===== src/rtl/tt_um_jimktrains_vslc_servo_ramp.sv =====
// rtl/tt_um_jimktrains_vslc_servo_ramp.sv - frame-paced servo pulse-width ramp generator
// Steps the commanded width toward a target once per frame, with a one-entry target queue.
module tt_um_jimktrains_vslc_servo_ramp #(
  parameter logic [15:0] INIT_POS = 16'd0
) (
  input  logic        clk,
  input  logic        rst_n,
  input  logic        ramp_enabled,
  input  logic [15:0] frame_len,
  input  logic [7:0]  step_val,
  input  logic        tgt_valid,
  input  logic [15:0] tgt_val,
  output logic        tgt_ready,
  output logic [15:0] servo_set_val,
  output logic        frame_tick,
  output logic        at_target
);

  typedef enum logic {IDLE = 1'b0, RAMP = 1'b1} state_t;

  state_t      state, state_nx;
  logic [15:0] cnt;
  logic [15:0] tgt;
  logic [15:0] pend;
  logic        pend_full;
  logic        wrap;
  logic        accept;
  logic [15:0] stepped;
  logic [15:0] tgt_nx;
  logic [16:0] pos_x, tgt_x, step_x, up_sum, dn_lim;

  assign tgt_ready = rst_n & ramp_enabled & ~pend_full;
  assign accept    = tgt_valid & tgt_ready;
  // >= rather than == so shrinking frame_len below the count wraps immediately
  assign wrap      = ramp_enabled & (cnt >= frame_len);
  assign at_target = (state == IDLE);

  always_comb begin
    pos_x   = {1'b0, servo_set_val};
    tgt_x   = {1'b0, tgt};
    step_x  = {9'd0, step_val};
    up_sum  = pos_x + step_x;
    dn_lim  = tgt_x + step_x;
    stepped = servo_set_val;
    if (servo_set_val < tgt) begin
      if (step_val == 8'd0 || up_sum >= tgt_x) stepped = tgt;
      else stepped = up_sum[15:0];
    end else if (servo_set_val > tgt) begin
      if (step_val == 8'd0 || dn_lim >= pos_x) stepped = tgt;
      else stepped = servo_set_val - {8'd0, step_val};
    end
  end

  always_comb begin
    tgt_nx   = pend_full ? pend : tgt;
    state_nx = state;
    if (wrap) state_nx = (stepped == tgt_nx) ? IDLE : RAMP;
  end

  always_ff @(posedge clk or negedge rst_n) begin
    if (!rst_n) state <= IDLE;
    else        state <= state_nx;
  end

  always_ff @(posedge clk or negedge rst_n) begin
    if (!rst_n) begin
      cnt           <= 16'd0;
      frame_tick    <= 1'b0;
      servo_set_val <= INIT_POS;
      tgt           <= INIT_POS;
      pend          <= 16'd0;
      pend_full     <= 1'b0;
    end else begin
      if (!ramp_enabled) begin
        cnt        <= 16'd0;
        frame_tick <= 1'b0;
      end else if (wrap) begin
        cnt           <= 16'd0;
        frame_tick    <= 1'b1;
        servo_set_val <= stepped;
        tgt           <= tgt_nx;
        pend_full     <= 1'b0;
      end else begin
        cnt        <= cnt + 16'd1;
        frame_tick <= 1'b0;
      end
      // Acceptance after the transfer so a tick-edge arrival waits for the next frame
      if (accept) begin
        pend      <= tgt_val;
        pend_full <= 1'b1;
      end
    end
  end

endmodule


===== config.mk =====
export PLATFORM = asap7
export DESIGN_NAME = tt_um_jimktrains_vslc_servo_ramp
export DESIGN_NICKNAME = d
export VERILOG_FILES = /design/src/rtl/tt_um_jimktrains_vslc_servo_ramp.sv
export SDC_FILE = /design/constraint.sdc
export NUM_CORES = 1
export LEC_CHECK = 0
export ABC_AREA = 1
export BUFFER_PORTS_ARGS = -buffer_cell BUFx2_ASAP7_75t_R
export CAP_MARGIN = 20
export CORE_UTILIZATION = 57
export CORNER = WC
export CTS_CLUSTER_DIAMETER = 20
export DETAILED_ROUTE_END_ITERATION = 6
export GPL_ROUTABILITY_DRIVEN = 1
export PLACE_DENSITY = 0.8
export SLEW_MARGIN = 0
export SYNTH_ARGS = -nofsm -noshare
export SYNTH_HDL_FRONTEND = slang
export SYNTH_SLANG_ARGS = --single-unit

===== constraint.sdc =====
# times in ps, capacitances in fF
create_clock -name clk -period 1012 [get_ports clk]
set_clock_uncertainty 20 [all_clocks]
set_input_delay 50.6 -clock clk [delete_from_list [all_inputs] [get_ports clk]]
set_output_delay 50.6 -clock clk [all_outputs]
set_load 10 [all_outputs]

==> results of run 1 <==
-- synthesized netlist by cell type (2+ instances only) --
cell	instances
XOR2x2	49
NOR3x1	5
OR4x1	2
AO22x1	3
AND2x2	27
AOI211x1	11
OA21x2	21
OR3x1	8
INVx3	3
AND4x1	4
INVx1	155
BUFx4f	4
MAJx2	9
NAND3x1	30
AO21x1	81
AOI22x1	7
INVx2	10
DFFASRHQNx1	67
BUFx3	10
INVx4	2
OA211x2	3
AND3x1	38
FAx1	8
NOR2x2	5
OAI21x1	106
NOR2x1	188
OAI22x1	4
NAND2x1	167
BUFx2	34
AOI21x1	114
BUFx6f	10
OA22x2	2
NAND2x2	5
XNOR2x2	20
-- per-layer routing --
layer / global-route usage [%] / routed length, um / up-vias
M7: 0 / 1 / -
M6: 0 / 0 / 2
M5: 1.86 / 50 / 2
M4: 2.62 / 418 / 53
M3: 25.5 / 1560 / 725
M2: 29.7 / 1060 / 5940
M1: - / - / 4189
-- where the power goes --
group / leakage (nW) / switching, mW / internal, mW
Sequential: 157 / 0.00970 / 0.0626
Clock: 32.6 / 0.0252 / 0.0233
Combinational: 1270 / 0.117 / 0.0813
Total: 1460 / 0.152 / 0.167
-- through the flow --
step                      hold slack (ps)  cells  instance area (um2)  power (mW)  setup slack (ps)
after detailed placement             67.2   1456                  147       0.269              29.9
final                                12.7   1512                  152       0.321              37.3
after CTS                            9.87   1506                  152       0.319              28.2
after global placement               66.9   1456                  147       0.268              37.7
after global routing                 7.72   1512                  152       0.333              3.55
after floorplan                      2.35   1287                  141       0.246              5.45
-- flip-flops by register name (all words and copies together), names as in the netlist --
signal,count
cnt,16
frame_tick,1
pend,16
pend_full,1
servo_set_val,16
state,1
tgt,16
-- kinds of logic (layout without fill, tap and decap cells) --
kind of cell,after synthesis,in the layout,share of synthesized area [%]
xor gates and xnor gates,69,69,8.01
adders and majority gates,17,17,2.04
DFF,67,67,18.4
AOI/OAI and AO/OA,354,354,28.8
buffers and inverters,232,343,9.91
other,1,67,0.0317
and+or+nand+nor,481,481,32.8
-- layout make-up --
type	count	area [um2]	share of cell area, %
Inverter	170	7.84	5.15
Sequential cell	67	25.4	16.7
Tap cell	114	3.32	2.18
Tie cell	67	2.93	1.93
Timing Repair Buffer	157	11.7	7.68
Clock inverter	4	0.365	0.239
Clock buffer	12	1.50	0.987
Multi-Input combinational cell	921	99.2	65.1
-- final timing paths --
path                            endpoint  slack [ps]             start  cells past startpoint
worst min register to register    cnt[2]          88            cnt[2]                      2
worst max-delay path               state          37  servo_set_val[0]                     26
worst min-delay path             pend[1]          13        tgt_val[1]                      4
min in group asynchronous         tgt[1]          27             rst_n                      3
max in group asynchronous         tgt[8]         888             rst_n                      3
worst max register to register     state          37  servo_set_val[0]                     26
-- worst min-delay path, cell delays in order --
cell and delay, ps:
BUFx2 23, BUFx2 26, BUFx2 26, AO21x1 30
-- timing repair --
item / CTS / global route
hold buffers: 34 / 0
setup endpoints to repair: 0 / 1
hold endpoints to repair: 48 / 0
resized for setup: 0 / 3
setup buffers: 0 / 6
==> flow_summary.json, run 1 <==
{
  "synthDistinctLibCells": 43,
  "setup_violations": 0,
  "grt_pass1_vias": 9750,
  "syn_area_um2": 138,
  "nNetsFinal": 1445,
  "via_count": 10911,
  "cp_slowest_cell": "DFFASRHQNx1",
  "slew_violations": 0,
  "syn-instance-count": 1221,
  "endpoint_kind": "flip-flop",
  "maxCapViolCount": 0,
  "crit_fanout": 15,
  "cp_top_family": "simple AND/OR/NAND/NOR gates",
  "cts_tree": "done",
  "start_kind": "flip-flop",
  "rsz0062_at_grt": "no",
  "slew_headroom_pct": 28.2,
  "syn2layout_area_growth_pct": 10.2,
  "dp_hpwl_um": 2540,
  "synth.area.top_cells": "DFFASRHQNx1 (18%), NOR2x1 (12%), NAND2x1 (11%), AOI21x1 (9.6%), OAI21x1 (8.9%)",
  "arrival_ps": 1024,
  "synth_top_area_cell": "DFFASRHQNx1",
  "cts.sinks": 67,
  "ys_seq_area_share_pct": 18.4,
  "critPathBufInv": 5,
  "die-width_um": 17.6,
  "diodes": 0,
  "drcViolationCount": 0,
  "final_util_pct": 63.8,
  "hold_viol_final": 0,
  "p_leak_nw": 1460,
  "worstMarginPinSlew_ps": 230,
  "postSynthAreaPerCell_um2": 0.113,
  "synth_seq_cells": 67,
  "die_h_um": 17.6,
  "port_buffers": 62,
  "peakVddDrop_mv": 0.716,
  "cp.required_ps": 1061,
  "h-tree-depth": 3,
  "cts_inserted_buffers": 9,
  "holdCritPathClass": "in2reg",
  "netlist.area_leader.share_pct": 18.4,
  "fill_cells": 1325,
  "wl_per_cell_um": 2.04,
  "grt_first_pass_wirelength_um": 4870,
  "initial_core_util_pct": 57.9,
  "track_usage_pct": 12.3,
  "outcome": "finished, final reports clean",
  "cts.clk_slew.worst_paths_ps": 38,
  "rows": 57,
  "clock.fmax_mhz": 1030,
  "grt_max_degree": 51,
  "drive_above_1_share_pct": 24.0,
  "io_pins": 63,
  "die_area_um2": 309,
  "cts-root-buf": "BUFx4",
  "drtPass1Iterations": 4,
  "crit_type": "reg2reg",
  "wl_um": 3090,
  "cellPowerDensity_mw_per_mm2": 2110,
  "finalCritPeriodShare_pct": 96.3,
  "routed_via_density": 7.22,
  "post-route-min-period_ps": 975,
  "clock_latency_ps": 97,
  "ant_nets": 0,
  "layout_commonest_cell": "NOR2x1",
  "finalSetupTns_ps": 0,
  "drt_iter0_markers": 174,
  "synthFlopType": "DFFASRHQNx1",
  "crit_path_max_incr_delay_ps": 109,
  "gr-total-overflow": 0,
  "clockBufferDepth": 2,
  "final_cell_mix": "NOR2x1 (188), NAND2x1 (166), INVx1 (151)",
  "ys_warn_count": 1,
  "gp_congestion": 0.644,
  "core_um2": 239,
  "synthArstFlopShare_pct": 100
}
No activity file was read; power rests on OpenSTA's default activity.
==> run 2: changes to the inputs <==
--- a/config.mk
+++ b/config.mk
@@ -13,7 +13,8 @@
 export CTS_CLUSTER_DIAMETER = 20
 export DETAILED_ROUTE_END_ITERATION = 6
 export GPL_ROUTABILITY_DRIVEN = 1
-export PLACE_DENSITY = 0.8
+export GPL_TIMING_DRIVEN = 0
+export PLACE_DENSITY = 0.81
 export SLEW_MARGIN = 0
 export SYNTH_ARGS = -nofsm -noshare
 export SYNTH_HDL_FRONTEND = slang
==> flow_summary.json, run 2 (synthesis results as in run 1) <==
{
  "crit_type": "reg2reg",
  "cellPowerDensity_mw_per_mm2": 2080,
  "cts.sinks": 67,
  "diodes": 0,
  "io_pins": 63,
  "wl_per_cell_um": 2.02,
  "rr_worst_depth": 25,
  "start_kind": "flip-flop",
  "track_usage_pct": 12.3,
  "peakVddDrop_mv": 0.796,
  "outcome": "finished, final reports clean",
  "grt_pass1_vias": 9957,
  "arrival_ps": 1027,
  "routed_via_density": 7.09,
  "place_inst": 1460,
  "p_leak_nw": 1590,
  "final_cell_mix": "NOR2x1 (186), BUFx2 (166), NAND2x1 (163)",
  "worstMarginPinSlew_ps": 192,
  "ant_nets": 0,
  "h-tree-depth": 3,
  "grt_first_pass_wirelength_um": 4870,
  "cts_inserted_buffers": 9,
  "p_total_mw": 0.330,
  "fin_hold_ws_ps": 11.8,
  "crit_fanout": 8,
  "drt_iter0_markers": 145,
  "layout_commonest_cell": "NOR2x1",
  "drtPass1Iterations": 4,
  "cts-root-buf": "BUFx4",
  "rows": 57,
  "cts.clk_slew.worst_paths_ps": 33,
  "drive_above_1_share_pct": 27.5,
  "holdCritPathClass": "in2reg",
  "holdPathStages": 3,
  "slew_violations": 0,
  "slew_headroom_pct": 40.0,
  "port_buffers": 57,
  "cp.required_ps": 1054,
  "maxCapViolCount": 0,
  "die_area_um2": 309,
  "wl_um": 3150,
  "core_um2": 239,
  "setup_violations": 0,
  "clockBufferDepth": 2,
  "endpoint_kind": "flip-flop",
  "fin_cells": 1563,
  "clock.fmax_mhz": 1010,
  "syn2layout_area_growth_pct": 14.8,
  "drcViolationCount": 0,
  "die_h_um": 17.6,
  "finalCritPeriodShare_pct": 97.4,
  "initial_core_util_pct": 57.9,
  "gp_congestion": 0.630,
  "hold_viol_final": 0,
  "via_count": 11081,
  "grt_max_degree": 28,
  "post-route-min-period_ps": 985,
  "gr-total-overflow": 0,
  "nNetsFinal": 1496,
  "cts_tree": "done",
  "dp_hpwl_um": 2590,
  "clock_latency_ps": 91,
  "die-width_um": 17.6
}
==> run 2: cell count changes in the layout (fill, tap and decap cells not counted), moves of 3 or more <==
cell / change
BUFx2: +18
BUFx6f: +15
BUFx3: +10
BUFx4f: +5
INVx1: -4
INVx2: +3
NAND2x1: -3
NAND2x2: +3
==> run 2: path summary, 6_finish.rpt <==
path | startpoint | end | slack, ps
max in group asynchronous | rst_n | frame_tick | 873
worst min-delay path | ramp_enabled | cnt[2] | 12
worst min register to register | state | state | 83
worst max-delay path | servo_set_val[4] | state | 27
min in group asynchronous | rst_n | tgt[7] | 26
worst max register to register | servo_set_val[4] | state | 27
==> run 2: stage by stage <==
stage	TNS, ps	util, %	instance area [um2]	setup WS, ps
after floorplan	0	-	141	5.45
after global placement	-167	62.3	149	-103
after detailed placement	-225	62.6	149	-110
after CTS	0	65.0	155	0.0990
after global routing	-3.17	66.5	159	-3.17
final	0	66.5	159	26.7
==> run 2: worst max-delay path: stages, from the launching register on <==
cell and delay [ps]:
DFFASRHQNx1 108, BUFx6f 43, XNOR2x2 61, NAND2x1 22
NOR2x1 25, NAND2x2 24, AO21x2 53, NAND2x2 31
FAx1 91, INVx1 34, OAI21x1 19, AOI21x1 22
NAND2x1 33, NOR2x1 24, AOI21x1 32, OAI21x1 43
BUFx6f 43, OAI21x1 21, NOR2x1 36, NOR2x1 27
NAND2x1 20, NAND2x1 28, NOR2x1 21, NAND2x1 27
NOR2x1 22, AOI21x1 19
==> run 2: area by class of cell <==
cell class	count	area [um2]
flip-flops and latches	67	25.4
plain buffers	62	6.24
clock buffers	14	1.78
tie cells	67	2.93
repair buffers	146	11.4
well taps	114	3.32
clock inverters	2	0.160
inverters	170	7.93
fillers	1311	79.8
multi-input cells	921	99.6
==> run 2: where the power goes <==
group	total [mW]	switching, mW	internal (mW)
Clock	0.0481	0.0219	0.0262
Combinational	0.212	0.122	0.0883
Sequential	0.0701	0.00727	0.0626
Total	0.330	0.151	0.177
==> run 2: timing repair <==
item | 4_1_cts | 5_1_grt
setup buffers | 12 | 39
endpoints found under the hold margin | 32 | 3
gates resized for setup | 6 | 23
hold buffers | 35 | 1
pin swaps | 6 | 20
endpoints found under the setup margin | 9 | 1
==> run 2: layer usage <==
layer / routed length, um / global-route usage, % / up-vias
M1: - / - / 4290
M2: 1090 / 28.0 / 6030
M3: 1660 / 27.4 / 706
M4: 354 / 2.14 / 53
M5: 48 / 1.67 / 2
M6: 3 / 0 / 0
M7: 0 / 0 / -
==> run 3: changes to the inputs <==
--- a/config.mk
+++ b/config.mk
@@ -15,6 +15,7 @@
 export GPL_ROUTABILITY_DRIVEN = 1
 export GPL_TIMING_DRIVEN = 0
 export PLACE_DENSITY = 0.81
+export RECOVER_POWER = 25
 export SLEW_MARGIN = 0
 export SYNTH_ARGS = -nofsm -noshare
 export SYNTH_HDL_FRONTEND = slang
==> flow_summary.json, run 3 (synthesis results as in run 1) <==
{
  "gr-total-overflow": 0,
  "slew_headroom_pct": 38.6,
  "grt_pass1_vias": 9957,
  "worstMarginPinSlew_ps": 196,
  "hold_viol_final": 0,
  "via_count": 11104,
  "fin_hold_ws_ps": 12.7,
  "nNetsFinal": 1496,
  "core_um2": 239,
  "grt_first_pass_wirelength_um": 4870,
  "cp_slowest_cell": "DFFASRHQNx1",
  "finalCritPeriodShare_pct": 97.2,
  "cp.required_ps": 1054,
  "setup_violations": 0,
  "drt-m2-wl_um": 1100,
  "cts_tree": "done",
  "cellPowerDensity_mw_per_mm2": 2080,
  "layout_commonest_cell": "NOR2x1",
  "drt_iter0_markers": 136,
  "clockBufferDepth": 2,
  "finalSetupTns_ps": 0,
  "clock_latency_ps": 91,
  "pre_cts_slack_ps": -110,
  "holdPathStages": 3,
  "wl_um": 3160,
  "die_area_um2": 309,
  "design_area_um2": 158,
  "post-route-min-period_ps": 984,
  "crit_type": "reg2reg",
  "arrival_ps": 1026,
  "initial_core_util_pct": 57.9,
  "start_kind": "flip-flop",
  "crit_path_max_incr_delay_ps": 108,
  "r2r_start": "servo_set_val[4]",
  "grt_max_degree": 28,
  "maxCapViolCount": 0,
  "fin_ws_ps": 28.2,
  "drive_above_1_share_pct": 27.5,
  "peakVddDrop_mv": 0.795,
  "syn2layout_area_growth_pct": 14.7,
  "endpoint_kind": "flip-flop",
  "drtPass1Iterations": 4,
  "crit_fanout": 8,
  "diodes": 0,
  "critPathMostFrequentCell": "NOR2x1",
  "dp_hpwl_um": 2590,
  "gp_congestion": 0.630,
  "outcome": "finished, final reports clean",
  "highest_layer": "M5",
  "final_cell_mix": "NOR2x1 (186), BUFx2 (168), NAND2x1 (163)",
  "routed_via_density": 7.10,
  "clock.fmax_mhz": 1020,
  "cts-root-buf": "BUFx4",
  "place_area_um2": 149,
  "min-delay-start": "ramp_enabled",
  "m4WireLength_um": 347,
  "p_leak_nw": 1590,
  "wl_m3_um": 1660,
  "io_pins": 63,
  "rr_worst_depth": 25,
  "port_buffers": 57,
  "holdPathEnd": "cnt[2]",
  "cts.clk_slew.worst_paths_ps": 33,
  "h-tree-depth": 3,
  "p_total_mw": 0.330,
  "holdCritPathClass": "in2reg",
  "ant_nets": 0,
  "wl_per_cell_um": 2.02,
  "die-width_um": 17.6,
  "r2r_end": "state",
  "drcViolationCount": 0,
  "die_h_um": 17.6,
  "track_usage_pct": 12.3,
  "slew_violations": 0,
  "cts.sinks": 67,
  "cts_inserted_buffers": 9,
  "r2r_slack_ps": 28,
  "rows": 57
}
-- run 3: cell count changes in the layout (fill, tap and decap cells not counted) --
cell | previous run | this run
BUFx2 | 166 | 168
BUFx16f | 2 | 1
BUFx3 | 16 | 15
-- run 3: report_power, final --
part           switching (mW)  total [mW]  internal, mW
clock network          0.0220      0.0483        0.0262
logic                   0.122       0.212        0.0881
registers             0.00726      0.0701        0.0626
total                   0.151       0.330         0.177
-- run 3: per-layer routing --
metal	track usage, %	vias to the layer above
M6	0	0
M4	2.14	47
M2	28.0	6081
M5	1.67	0
M1	-	4290
M7	0	-
M3	27.4	686
-- run 3: final cells by class --
cell class	instances	area, um2
clock inverters	2	0.160
plain buffers	62	6.24
tie cells	67	2.93
repair buffers	146	11.1
well taps	114	3.32
multi-input cells	921	99.6
inverters	170	7.93
fillers	1314	80.1
clock buffers	14	1.78
flip-flops and latches	67	25.4
-- run 3: repair_timing --
item | 4_1_cts | 5_1_grt
pin swaps | 6 | 20
resized for setup | 6 | 23
endpoints found under the hold margin | 32 | 3
hold buffers | 35 | 1
setup buffers | 12 | 39
setup endpoints to repair | 9 | 1
-- run 3: worst max-delay path by stage --
stage	startpoint	end	slack, ps	cells after the start
2_1_floorplan	servo_set_val[0]	state	5	27
3_3_place_gp	tgt[1]	state	-103	25
3_5_place_dp	tgt[1]	state	-110	25
4_1_cts	servo_set_val[0]	state	0.1	28
5_1_grt	servo_set_val[6]	state	-3	25
6_report	servo_set_val[4]	state	28	25
-- run 3: critical path, delay by kind of cell, from the launching register on --
| family | cells | cell delay [ps] |
|---|---|---|
| AOI/OAI and AO/OA | 7 | 208 |
| DFF | 1 | 108 |
| xor gates and xnor gates | 1 | 61 |
| adders and majority gates | 1 | 91 |
| buffers and inverters | 3 | 119 |
| and+or+nand+nor | 13 | 340 |
-- run 3: stage by stage --
stage / util, % / cells
3_5_place_dp: 62.6 / 1460
3_3_place_gp: 62.3 / 1458
6_report: 66.4 / 1563
2_1_floorplan: - / 1287
5_1_grt: 66.4 / 1563
4_1_cts: 65.0 / 1523
